`src/rtl/smss_sbox_lane_engine.sv`:
```
// Lane-serial SMSS 6-bit power-map S-box engine: LPC lanes per cycle, N_LANES/LPC cycles per word.
// Optional macro SMSS_LANE_PARITY_EN adds a registered per-lane parity output (out_par).
module smss_sbox_lane_engine #(
    parameter int          N_LANES  = 4,
    parameter int          LPC      = 1,
    parameter logic [35:0] ISO_M    = 36'h867D71243,
    parameter logic [35:0] INV_M    = 36'hC34203E75,
    parameter logic [5:0]  LIN_MASK = 6'h14,
    parameter logic [5:0]  LIN_VEC  = 6'h3F
) (
    input  logic                   clk,
    input  logic                   rst,
    input  logic                   in_valid,
    output logic                   in_ready,
    input  logic [6*N_LANES-1:0]   in_data,
    output logic                   out_valid,
    input  logic                   out_ready,
    output logic [6*N_LANES-1:0]   out_data
`ifdef SMSS_LANE_PARITY_EN
    ,
    output logic [N_LANES-1:0]     out_par
`endif
);

    localparam int LPC_SAFE = (LPC < 1) ? 1 : LPC;
    localparam int BEATS    = N_LANES / LPC_SAFE;
    localparam int BW       = (BEATS > 1) ? $clog2(BEATS) : 1;

    generate
        if ((LPC < 1) || ((N_LANES % LPC_SAFE) != 0)) begin : g_bad_cfg
            $error("smss_sbox_lane_engine: LPC must be >= 1 and divide N_LANES");
        end
    endgenerate

    typedef enum logic [1:0] {
        IDLE,
        RUN,
        DONE
    } state_t;

    function automatic logic [5:0] linmap(input logic [35:0] m, input logic [5:0] v);
        logic [5:0] r;
        r = '0;
        for (int i = 0; i < 6; i++) begin
            r[i] = ^(v & m[6*i +: 6]);
        end
        return r;
    endfunction

    function automatic logic [2:0] gmul(input logic [2:0] a, input logic [2:0] b);
        logic [2:0] c;
        c[0] = (a[2] & b[2]) ^ (a[0] & b[1]) ^ (a[1] & b[0]) ^ (a[1] & b[2]) ^ (a[2] & b[1]);
        c[1] = (a[0] & b[0]) ^ (a[0] & b[2]) ^ (a[2] & b[0]) ^ (a[1] & b[2]) ^ (a[2] & b[1]);
        c[2] = (a[1] & b[1]) ^ (a[0] & b[1]) ^ (a[1] & b[0]) ^ (a[0] & b[2]) ^ (a[2] & b[0]);
        return c;
    endfunction

    function automatic logic [5:0] sbox(input logic [5:0] x);
        logic [5:0] z;
        logic [2:0] x0;
        logic [2:0] x1;
        logic [2:0] m;
        logic [2:0] u;
        logic [5:0] w;
        logic [5:0] p;
        z  = linmap(ISO_M, x);
        x0 = z[2:0];
        x1 = z[5:3];
        m  = gmul(x0, x1);
        // fourth power and square are bit rotations in this basis
        u  = {m[0], m[2], m[1]} ^ x0 ^ x1;
        w  = {gmul({x1[1], x1[0], x1[2]}, u), gmul({x0[1], x0[0], x0[2]}, u)};
        p  = linmap(INV_M, w);
        return (^(x & LIN_MASK)) ? (p ^ LIN_VEC) : p;
    endfunction

    state_t                 state_q, state_d;
    logic [BW-1:0]          beat_q, beat_d;
    logic [6*N_LANES-1:0]   src_q, src_d;
    logic [6*N_LANES-1:0]   res_q, res_d;
    logic [N_LANES-1:0]     par_q, par_d;
    logic [5:0]             sub;
    int                     lane;

    always_ff @(posedge clk) begin
        if (rst) begin
            state_q <= IDLE;
            beat_q  <= '0;
            src_q   <= '0;
            res_q   <= '0;
            par_q   <= '0;
        end else begin
            state_q <= state_d;
            beat_q  <= beat_d;
            src_q   <= src_d;
            res_q   <= res_d;
            par_q   <= par_d;
        end
    end

    always_comb begin
        state_d   = state_q;
        beat_d    = beat_q;
        src_d     = src_q;
        res_d     = res_q;
        par_d     = par_q;
        sub       = '0;
        lane      = 0;
        in_ready  = 1'b0;
        out_valid = 1'b0;
        case (state_q)
            IDLE: begin
                in_ready = ~rst;
                if (in_valid) begin
                    src_d   = in_data;
                    beat_d  = '0;
                    state_d = RUN;
                end
            end
            RUN: begin
                for (int j = 0; j < LPC_SAFE; j++) begin
                    lane                 = int'(beat_q) * LPC_SAFE + j;
                    sub                  = sbox(src_q[lane*6 +: 6]);
                    res_d[lane*6 +: 6]   = sub;
                    par_d[lane]          = ^sub;
                end
                beat_d = beat_q + 1'b1;
                if (beat_q == BW'(BEATS - 1)) begin
                    state_d = DONE;
                end
            end
            DONE: begin
                out_valid = 1'b1;
                if (out_ready) begin
                    state_d = IDLE;
                end
            end
            default: state_d = IDLE;
        endcase
    end

    assign out_data = res_q;

`ifdef SMSS_LANE_PARITY_EN
    assign out_par = par_q;
`else
    // parity register is kept but unobserved; it folds away in synthesis
    logic par_unused;
    assign par_unused = ^par_q;
`endif

endmodule

```
`config.mk`:
```
export PLATFORM = ihp-sg13g2
export DESIGN_NAME = smss_sbox_lane_engine
export DESIGN_NICKNAME = d
export VERILOG_FILES = /design/src/rtl/smss_sbox_lane_engine.sv
export SDC_FILE = /design/constraint.sdc
export NUM_CORES = 1
export LEC_CHECK = 0
export BUFFER_PORTS_ARGS = -buffer_cell sg13g2_buf_2
export CAP_MARGIN = 10
export CORE_AREA = 22 22 223 126
export CTS_BUF_LIST = sg13g2_buf_16
export DETAILED_ROUTE_END_ITERATION = 8
export DIE_AREA = 0 0 245 148
export GPL_TIMING_DRIVEN = 0
export SYNTH_ARGS = -nofsm -noshare
export SYNTH_HDL_FRONTEND = slang
export SYNTH_SLANG_ARGS = --single-unit
export TNS_END_PERCENT = 30
```
`constraint.sdc`:
```
create_clock -name clk -period 1.6 [get_ports clk]
set_clock_uncertainty 0.1 [all_clocks]
set_input_delay 0.4 -clock clk [delete_from_list [all_inputs] [get_ports clk]]
set_output_delay 0.4 -clock clk [all_outputs]
set_load 0.01 [all_outputs]
```
* Yosys cells after proc, flatten, opt, wreduce, memory -nomap -nowiden
Index checks and enable logic that the tools add are counted.
Cells by class: $add $sub $neg 2, bitwise gates (word level) 67, shifts and indexed selects 3, reductions and logical operators 18, multiplexer cells 10, eq/ne operators 6, multiply operators 1
Operators with widths (count):
- $reduce_xor 6->1 | 13
- $xor 1x1->1 | 36
- $neg 5->33 | 1
- $shift 6x33->24 const A | 1
- $shiftx 6x33->24 | 1
- $shiftx 24x32->6 | 1
- $and 1x1->1 | 27
- $bwmux 24 | 1
- $mux 2 | 4
- $mux 6 | 1
- $ne 2x2->1 const B | 3
- $not 6->6 | 1
- $pmux 2 s3 | 1
- $xor 3x3->3 | 2
- $eq 2x2->1 const B | 2
- $mul 2x2->4 const B | 1
- $pmux 2 s2 | 1
- $reduce_and 2->1 | 2
- $reduce_and 3->1 | 1
- $add 2x1->2 const B | 1
- $eq 2x1->1 const B | 1
- $logic_not 2->1 | 1
- $mux 1 | 2
- $reduce_bool 2->1 | 1
- $not 1->1 | 1
Word-level totals: bits in registers 52, bits of input ports 28

* Logic depth before layout (Yosys ltp)
Gate-level depths: netlist of run 1.
depth in word-level cells 20, depth in mapped cells 10, depth with buffers taken out 6

* Worst setup path before layout of run 1
No wires, ideal clock.
path type flip-flop to flip-flop, start register beat_q[0], end register res_q[17], in the netlist out_data[17], stages on the path, launching flop included 10, path buffers 3, setup slack 0.085 ns, clock period less this slack 1.515 ns, required time 1.382 ns, arrival time 1.297 ns, cells stage by stage dfrbpq_1 buf_16 mux4_1 buf_4 buf_8 nand2b_1 a22oi_1 nand4_1 a221oi_1 a21o_1
On the way: cells in the longest elaborated chain, start to end 20
Ends and longest elaborated chain:
- start, declared | line 78 | logic [BW-1:0] beat_q, beat_d;
- start signal, assigned | line 94 | beat_q <= beat_d;
- $mul 2x2->4 (*) | line 123, 124
- $shiftx 24x32->6 | line 123 | sub = sbox(src_q[lane*6 +: 6]);
- $reduce_xor 6->1 | line 45 | r[i] = ^(v & m[6*i +: 6]);
- $and 1x1->1, on equally long branches | line 52, 54, 53
- $xor 1x1->1, on equally long branches (4 in series) | line 52, 53, 54
- $xor 3x3->3 (2 in series) | line 71 | u = {m[0], m[2], m[1]} ^ x0 ^ x1;
- $and 1x1->1, on equally long branches | line 52, 54, 53
- $xor 1x1->1, on equally long branches (4 in series) | line 52, 53, 54
- $reduce_xor 6->1 | line 45
- $not 6->6 (no line)
- $mux 6 | line 74 | return (^(x & LIN_MASK)) ? (p ^ LIN_VEC) : p;
- $shiftx 6x33->24 | line 124 | res_d[lane*6 +: 6] = sub;
- $bwmux 24 (*) | line 124
- end signal, assigned | line 96 | res_q <= res_d;
- end, declared | line 80 | logic [6*N_LANES-1:0] res_q, res_d;
Mark *: on every way between the ends. The rest lies on a longest branch, timed or not. A chain may end at the register's enable or synchronous reset.

* Worst setup path in the final report of run 1
start register beat_q[0], end register res_q[15], in the netlist out_data[15]
The elaborated chain is that of the path after synthesis.

==> impl_metrics.csv, run 1 <==
group,metric,value,unit
yosys,syn_area_per_cell,14.9,µm²
floorplan,fp.coreArea,0.0205,mm²
job,drv_cap,0,
global_route,grt_overflow,0,
timing,setup_viol,24,
drt,drc,0,
final_layout,fill_cells,1317,
final_layout,fin_util,39.0,%
pwr,total_power,3.69,mW
floorplan,taps,0,
yosys,synth_top_area_cell,"dfrbpq_1",
floorplan,pin_count,54,
final_layout,fin_nets,589,
yosys,synth_top_area_share,42.7,%
clock_network,clock_path_buffers,2,
placed_design,portBuffers,53,
timing,post-route-period-util,111,%
timing,timing.hold.ws,192,ps
timing,period_minus_slack,1780,ps
floorplan,die_x,245,µm
yosys,ys_warn_count,1,
global_route,grt_pass1_wl,24.8,mm
timing,final_max_slew_viol_count,0,
global_route,grt_antenna_before_repair,0,
global_route,grt_max_degree,9,
drt,first_iter_violations,186,
timing,worst_slew_pin_slew,439,ps
drt,firstDrtPassIters,4,
timing,max_slew_margin,82.5,%
yosys,yosysSeqAreaShare,42.7,%
run_status,violations,"setup timing",
pwr,ir_worst_vdd,9.00,mV
clock_network,clk_latency,160,ps
drt,wl,16.5,mm
placed_design,dp_slack,-773,ps
drt,wl_metal2,7.87,mm
floorplan,start_util,29.1,%
yosys,synth_area,0.00596,mm²
setup_path,cp-end-kind,"flip-flop",
timing,setup_ws,-182,ps
timing,hold_viol,0,
clock_network,clockRootBuffer,"buf_16",
floorplan,die_y,148,µm
pwr,cellLeakagePower,827,nW
final_layout,areaGrowthSynthToFinish,34.0,%
clock_network,cts_max_level,3,
setup_path,crit_required,1540,ps
setup_path,reg2reg_depth,10,
setup_path,cp.arrival,1720,ps
final_layout,design_area,0.00799,mm²
floorplan,row_count,27,
yosys,synthCells,400,
setup_path,r2r_slack,-180,ps
yosys,synth_cell_types,32,
drt,vias_per_cell,6.01,
clock_network,cts_sinks,52,
drt,route.metal4.wl,750,µm
clock_network,clkTransAtPathRegs,30,ps
drt,postRouteAntennaNets,0,
pwr,power_density,462,mW/mm²
timing,max_clock_freq,0.561,GHz
setup_path,path_max_fanout,8,
run_status,status,"finished with violations",
global_route,grt_pass1_vias,3514,
timing,rsz0062_at_grt,"yes",
placed_design,gp_congestion,0.536,
final_layout,drive_above_1_share,21.1,%
timing,drv_fanout,0,
placed_design,place_area,0.00702,mm²
drt,top_layer,"Metal5",
yosys,synth_seq_cells,52,
setup_path,critical_path.endpoint,"out_data[15]",
final_layout,antenna-diode-count,0,
setup_path,critPathLaunch,"beat_q[0]",
setup_path,start_kind,"flip-flop",
clock_network,cts_made_buffers,9,
drt,routedWlPerCell,29.2,µm
drt,num_vias,3386,
worst_hold_path,min_path_type,"flip-flop to flip-flop",
setup_path,r2r-start,"beat_q[0]",
clock_network,hold_buffers,0,
floorplan,design.die.area,0.0363,mm²
global_route,grt_use_total,5.96,%
setup_path,crit_type,"flip-flop to flip-flop",
drt,wl_metal3,7.79,mm
yosys,ys_top_cells_by_area,"dfrbpq_1 (43%), nand2_1 (10%), a21oi_1 (6.2%)",
setup_path,r2r_end,"out_data[15]",
placed_design,dp_hpwl,13.0,mm
clock_network,tritoncts,"done",
[synth_stat cells]
master,n
nand3_1,9
nor3_1,9
a21oi_1,41
and2_1,16
a22oi_1,8
buf_16,1
a221oi_1,7
and3_1,1
o21ai_1,35
dfrbpq_1,52
nand4_1,2
a21o_1,19
nand3b_1,6
buf_4,4
tiehi,1
inv_1,16
mux2_1,2
or2_1,7
nand2_1,82
buf_1,14
buf_2,9
nor4_1,3
inv_2,1
or4_1,1
xnor2_1,3
xor2_1,1
nand2b_1,11
mux4_1,7
or3_1,3
buf_8,3
nor2_1,13
nor2b_1,13
[through the flow]
stage,setup TNS [ps],std cells
after detailed placement,-16710,532
after global routing,-5690,563
after global placement,-6200,504
final,-3810,563
after CTS,-2710,559
after floorplan,0,451
[sequential cells by signal, indices dropped and copies added (netlist names)]
| register | cells |
|---|---|
| state_q | 2 |
| beat_q | 2 |
| out_data | 24 |
| src_q | 24 |
[timing repair]
item	CTS	global route
setup buffers	16	4
endpoints found under the setup margin	25	25
pin swaps	21	12
gates resized for setup	64	7
gates cloned	0	0
[worst min-delay path by stage]
stage                     depth (start not counted)      endpoint          from
after global placement                            2  out_data[12]  out_data[12]
after global routing                              2  out_data[10]  out_data[10]
final                                             2  out_data[10]  out_data[10]
after floorplan                                   2     src_q[10]     src_q[10]
after CTS                                         2  out_data[10]  out_data[10]
after detailed placement                          2  out_data[10]  out_data[10]
[routing by layer]
| metal | up-vias | global-route usage [%] |
|---|---|---|
| Metal5 | - | 0 |
| Metal4 | 10 | 0.123 |
| Metal3 | 147 | 10.3 |
| Metal2 | 1535 | 13.9 |
| Metal1 | 1694 | - |
[cells by family (layout without fill, tap and decap cells)]
group                     Yosys count  after routing  synth area share (%)
AOI/OAI and AO/OA                 110            110                  18.8
xor gates and xnor gates            4              4                 0.974
buffers and inverters              48            160                  7.58
DFF                                52             52                  42.7
muxes                               9              9                  5.08
other                               1             52                 0.122
and+or+nand+nor                   176            176                  24.7
[power by group]
| part | total [mW] | internal [mW] | switching (mW) |
|---|---|---|---|
| sequential | 1.85 | 1.83 | 0.0234 |
| clock | 1.22 | 0.825 | 0.397 |
| combinational | 0.618 | 0.291 | 0.327 |
[layout by cell type, fill, tap and decap left out, types with 3 or more instances in the layout]
cell type	Yosys	final
nand2_1	82	78
buf_2	9	70
tiehi	1	52
dfrbpq_1	52	50
a21oi_1	41	40
o21ai_1	35	35
buf_1	14	33
buf_8	3	19
inv_1	16	19
a21o_1	19	19
and2_1	16	16
nor2_1	13	13
buf_16	1	12
nor2b_1	13	11
nand2b_1	11	10
nand3_1	9	9
a22oi_1	8	8
nor3_1	9	8
mux4_1	7	7
a221oi_1	7	7
or2_1	7	7
nand3b_1	6	6
buf_4	4	5
nand2_2	0	4
or3_1	3	3
nor4_1	3	3
xnor2_1	3	3
[critical path, stage by stage, from the launching register on]
cell and delay (ps):
dfrbpq_2 190, buf_16 80, mux4_1 220, buf_1 100
buf_1 110, buf_2 160, o21ai_1 70, a21o_1 130
a221oi_1 180, buf_2 170, a21o_1 130
[area by class of cell]
type,instances,area [µm²],area share (%)
multi-input cells,299,3000,37.5
flip-flops and latches,52,2550,31.9
repair buffers,101,1110,13.9
plain buffers,29,419,5.25
clock buffers,9,408,5.11
tie cells,52,377,4.72
inverters,17,103,1.29
clock inverters,4,21.8,0.273
Power figures use the tool's default switching activity.
==> run 2: changes to the inputs <==
--- a/config.mk
+++ b/config.mk
@@ -12,6 +12,7 @@
 export DETAILED_ROUTE_END_ITERATION = 8
 export DIE_AREA = 0 0 245 148
 export GPL_TIMING_DRIVEN = 0
+export PLACE_DENSITY = 0.57
 export SYNTH_ARGS = -nofsm -noshare
 export SYNTH_HDL_FRONTEND = slang
 export SYNTH_SLANG_ARGS = --single-unit
==> run 2 against run 1 <==
Against the previous run: the flow still finishes with violations (setup timing); highest routed layer unchanged; critical path depth is the same; largest power group unchanged; clock power is essentially flat; via count shrank 1.7%.
==> impl_metrics.csv, run 2 (same netlist as run 1, synthesis figures left out) <==
group,metric,value,unit
drt,vias_per_cell,5.83,
setup_path,start_kind,"flip-flop",
drt,first_iter_violations,191,
pwr,power_density,457,mW/mm²
clock_network,clk_latency,160,ps
clock_network,cts_made_buffers,9,
setup_path,critical_path.cell_chain,"buf_16 -> mux4_1 -> buf_2 -> buf_8 -> nand2_1 -> o21ai_1 -> a21o_1 -> a221oi_1 -> buf_4 -> a21o_1",
setup_path,cp-end-kind,"flip-flop",
floorplan,die_x,245,µm
placed_design,dp_slack,-863,ps
setup_path,crit_required,1540,ps
clock_network,clock_path_buffers,2,
clock_network,cts_max_level,3,
floorplan,taps,0,
placed_design,dp_hpwl,12.8,mm
drt,routedWlPerCell,28.8,µm
drt,wl_metal2,7.82,mm
setup_path,crit_family,"compound AO/OA/AOI/OAI gates",
clock_network,tritoncts,"done",
timing,max_clock_freq,0.569,GHz
final_layout,fin_nets,597,
run_status,status,"finished with violations",
clock_network,cts_sinks,52,
timing,drv_fanout,0,
timing,final_max_slew_viol_count,0,
floorplan,die_y,148,µm
final_layout,final_cell_mix,"nand2_1 (81), buf_2 (71), tiehi (52), dfrbpq_1 (50), a21oi_1 (40)",
timing,worst_slew_pin_slew,402,ps
setup_path,cp.arrival,1700,ps
setup_path,path_max_fanout,8,
pwr,total_power,3.70,mW
global_route,grt_max_degree,9,
drt,num_vias,3329,
timing,timing.hold.ws,185,ps
placed_design,gp_congestion,0.516,
setup_path,critical_path.most_common_cell,"a21o_1",
drt,postRouteAntennaNets,0,
drt,wl_metal3,8.12,mm
floorplan,fp.coreArea,0.0205,mm²
timing,timing.setup.tns,-2910,ps
floorplan,pin_count,54,
setup_path,cpMaxStageDelayCell,"mux4_1",
pwr,cellLeakagePower,820,nW
floorplan,design.die.area,0.0363,mm²
floorplan,start_util,29.1,%
timing,setup_viol,24,
final_layout,antenna-diode-count,0,
timing,max_slew_margin,84.0,%
global_route,grt_pass1_wl,25.1,mm
setup_path,r2r_slack,-160,ps
drt,route.metal4.wl,482,µm
timing,post-route-period-util,110,%
placed_design,portBuffers,53,
clock_network,clkTransAtPathRegs,20,ps
clock_network,clockRootBuffer,"buf_16",
worst_hold_path,min_path_type,"flip-flop to flip-flop",
placed_design,place_area,0.00702,mm²
global_route,grt_use_total,6.02,%
drt,firstDrtPassIters,4,
timing,setup_ws,-157,ps
final_layout,drive_above_1_share,21.0,%
global_route,grt_antenna_before_repair,0,
pwr,ir_worst_vdd,9.45,mV
setup_path,crit_type,"flip-flop to flip-flop",
final_layout,design_area,0.00811,mm²
drt,drc,0,
job,drv_cap,0,
drt,wl,16.4,mm
placed_design,place_inst,532,
final_layout,fin_util,39.6,%
final_layout,layoutNonFillerInstCount,571,
final_layout,areaGrowthSynthToFinish,36.0,%
floorplan,row_count,27,
setup_path,critPathBufInv,4,
global_route,grt_pass1_vias,3515,
setup_path,slowest_delay,290,ps
global_route,grt_overflow,0,
run_status,violations,"setup timing",
timing,period_minus_slack,1760,ps
timing,rsz0062_at_grt,"yes",
final_layout,final_common_cell,"nand2_1",
timing,hold_viol,0,
[run 2: changes by cell type in the layout (fill, tap and decap cells not counted), moves of 2 or more]
cell,before,now
buf_1,33,39
buf_8,19,15
buf_16,12,15
nand2_1,78,81
nand2_2,4,1
buf_4,5,7
[run 2: final cells by class]
type / count / area, µm²
fill: 1313 / 12400
timing repair buffer: 108 / 1200
clock buffer: 9 / 408
sequential: 52 / 2550
buffer: 30 / 457
multi-input combinational: 299 / 2990
tie: 52 / 377
clock inverter: 4 / 21.8
inverter: 17 / 111
[run 2: where the power goes]
group	switching (mW)	total, mW	internal (mW)
Sequential	0.0235	1.85	1.83
Clock	0.397	1.22	0.825
Combinational	0.325	0.628	0.303
Total	0.746	3.70	2.96
[run 2: final timing paths]
path	start	to	cells after the start
worst max-delay path	beat_q[0]	out_data[21]	10
worst min-delay path	out_data[4]	out_data[4]	2
worst max register to register	beat_q[0]	out_data[21]	10
worst min register to register	out_data[4]	out_data[4]	2
[run 2: tightest hold or removal path: stages, from the launching register on]
cell,delay (ps)
dfrbpq_1,170
nand2_1,40
o21ai_1,40
[run 2: repair_timing]
item,CTS,global route
pin swaps,25,9
setup buffers,22,5
gates cloned,0,0
setup endpoints to repair,25,26
gates resized for setup,62,13
hold buffers,0,0
endpoints found under the hold margin,0,0
[run 2: per-layer routing]
layer / part of all wire [%] / vias to the layer above / global-route usage (%)
Metal1: - / 1702 / -
Metal4: 2.9 / 4 / 0.0862
Metal2: 48 / 1534 / 13.3
Metal3: 49 / 89 / 11.0
Metal5: 0.11 / - / 0
==> run 3: changes to the inputs <==
--- a/config.mk
+++ b/config.mk
@@ -7,10 +7,10 @@
 export LEC_CHECK = 0
 export BUFFER_PORTS_ARGS = -buffer_cell sg13g2_buf_2
 export CAP_MARGIN = 10
-export CORE_AREA = 22 22 223 126
+export CORE_AREA = 22 22 164 167
 export CTS_BUF_LIST = sg13g2_buf_16
 export DETAILED_ROUTE_END_ITERATION = 8
-export DIE_AREA = 0 0 245 148
+export DIE_AREA = 0 0 186 189
 export GPL_TIMING_DRIVEN = 0
 export PLACE_DENSITY = 0.57
 export SYNTH_ARGS = -nofsm -noshare
==> run 3 against run 2 <==
Against the previous run: the run still ends with setup timing unresolved; hold slack got worse by 8.4 ps; critical path type unchanged; first-iteration DRC count fell by 15%; via count rose by 0.78%; sequential power about the same; global-route usage is 0.45 points lower.
==> impl_metrics.csv, run 3 (same netlist as run 1, synthesis figures left out) <==
group,metric,value,unit
setup_path,crit_type,"flip-flop to flip-flop",
floorplan,row_count,38,
floorplan,start_util,29.3,%
final_layout,areaGrowthSynthToFinish,39.8,%
run_status,status,"finished with violations",
drt,num_vias,3355,
floorplan,pin_count,54,
global_route,grt_overflow,0,
timing,setup_ws,-138,ps
clock_network,clk_latency,160,ps
final_layout,antenna-diode-count,0,
clock_network,clkTransAtPathRegs,20,ps
setup_path,critical_path.most_common_cell,"a21o_1",
drt,postRouteAntennaNets,0,
worst_hold_path,min_path_type,"flip-flop to flip-flop",
floorplan,fp.coreArea,0.0203,mm²
global_route,grt_pass1_wl,22.5,mm
global_route,grt_pass1_vias,3445,
setup_path,path_max_fanout,8,
clock_network,clockRootBuffer,"buf_16",
drt,drc,0,
drt,wl,14.7,mm
drt,firstDrtPassIters,4,
timing,worst_slew_pin_slew,371,ps
worst_hold_path,min_to,"out_data[2]",
setup_path,critPathBufInv,4,
timing,timing.hold.ws,177,ps
setup_path,cpMaxStageDelayCell,"mux4_1",
timing,setup_viol,24,
clock_network,cts_made_buffers,9,
setup_path,slowest_delay,250,ps
clock_network,cts_sinks,52,
global_route,grt_antenna_before_repair,0,
timing,max_clock_freq,0.575,GHz
pwr,cellLeakagePower,805,nW
final_layout,final_common_cell,"nand2_1",
floorplan,taps,0,
setup_path,r2r_end,"out_data[3]",
run_status,violations,"setup timing",
global_route,grt_use_total,5.56,%
setup_path,cp-end-kind,"flip-flop",
timing,rsz0062_at_grt,"yes",
final_layout,ff_latch_area,0.00255,mm²
timing,drv_fanout,0,
final_layout,multi_input_area,0.00303,mm²
global_route,grt_max_degree,9,
timing,hold_viol,0,
setup_path,cp.arrival,1680,ps
final_layout,final_cell_mix,"nand2_1 (80), buf_2 (69), tiehi (52), dfrbpq_1 (50), a21oi_1 (39)",
pwr,ir_worst_vdd,7.16,mV
setup_path,r2r-start,"beat_q[0]",
setup_path,start_kind,"flip-flop",
drt,first_iter_violations,163,
job,drv_cap,0,
final_layout,fill_cells,1285,
setup_path,critical_path.cell_chain,"buf_16 -> mux4_1 -> buf_8 -> buf_1 -> nor2b_1 -> o21ai_1 -> a21o_1 -> a221oi_1 -> buf_2 -> a21o_1",
final_layout,fin_util,41.0,%
drt,vias_per_cell,5.88,
clock_network,tritoncts,"done",
timing,max_slew_margin,85.2,%
setup_path,reg2reg_depth,10,
drt,routedWlPerCell,25.8,µm
pwr,power_density,447,mW/mm²
timing,post-route-period-util,109,%
setup_path,crit_required,1540,ps
setup_path,r2r_slack,-140,ps
setup_path,crit_family,"compound AO/OA/AOI/OAI gates",
worst_hold_path,hp-start,"out_data[2]",
floorplan,die_x,186,µm
floorplan,die_y,189,µm
placed_design,gp_congestion,0.516,
floorplan,design.die.area,0.0352,mm²
final_layout,drive_above_1_share,22.2,%
clock_network,clock_path_buffers,2,
final_layout,fin_nets,597,
worst_hold_path,holdPathStages,2,
placed_design,portBuffers,53,
placed_design,dp_hpwl,11.1,mm
timing,final_max_slew_viol_count,0,
clock_network,cts_max_level,3,
timing,period_minus_slack,1740,ps
## run 3: worst max-delay path by stage
stage | start | to | slack [ps] | depth (start not counted)
2_1_floorplan | beat_q[0] | out_data[17] | 90 | 9
3_3_place_gp | beat_q[1] | out_data[15] | -310 | 9
3_5_place_dp | beat_q[1] | out_data[17] | -690 | 11
4_1_cts | beat_q[0] | out_data[17] | -110 | 11
5_1_grt | beat_q[0] | out_data[3] | -220 | 10
6_report | beat_q[0] | out_data[3] | -140 | 10
## run 3: what timing repair did
| item | 4_1_cts | 5_1_grt |
|---|---|---|
| setup buffers | 22 | 6 |
| pin swaps | 17 | 17 |
| gates resized for setup | 60 | 31 |
| hold buffers | 0 | 0 |
| setup endpoints to repair | 25 | 26 |
## run 3: final cells by class
cell class | instances | area share, %
plain buffers | 29 | 6.18
clock buffers | 9 | 4.90
clock inverters | 4 | 0.261
inverters | 17 | 1.20
multi-input cells | 299 | 36.3
flip-flops and latches | 52 | 30.6
tie cells | 52 | 4.53
repair buffers | 109 | 16.0
## run 3: through the flow
stage / std cells / setup WS, ps / instance area, µm² / power, mW / TNS (ps)
finish: 571 / -138 / 8340 / 3.73 / -2030
floorplan: 451 / 85.3 / 6330 / 2.18 / 0
CTS: 565 / -107 / 8020 / 3.69 / -2040
detailed placement: 532 / -690 / 7020 / 2.34 / -14580
global placement: 504 / -311 / 6810 / 2.31 / -5730
global route: 571 / -215 / 8340 / 3.85 / -4030
## run 3: worst register-to-register path: cells and delay by family, from the launching register on
family / cells / stage delay, ps
AOI/OAI and AO/OA: 4 / 500
muxes: 1 / 250
DFF: 1 / 200
and+or+nand+nor: 1 / 140
buffers and inverters: 4 / 440
## run 3: layer usage
layer	vias to the layer above	routed length, µm	GRT usage [%]	part of all wire, %
Metal2	1523	7670	14.1	52
Metal3	122	6300	8.53	43
Metal4	0	759	0.241	5.2
Metal5	-	0	0	0
Metal1	1710	-	-	-
## run 3: power breakdown
group / switching [mW] / internal, mW / total (mW)
logic: 0.317 / 0.334 / 0.651
clock network: 0.399 / 0.825 / 1.23
registers: 0.0199 / 1.83 / 1.85
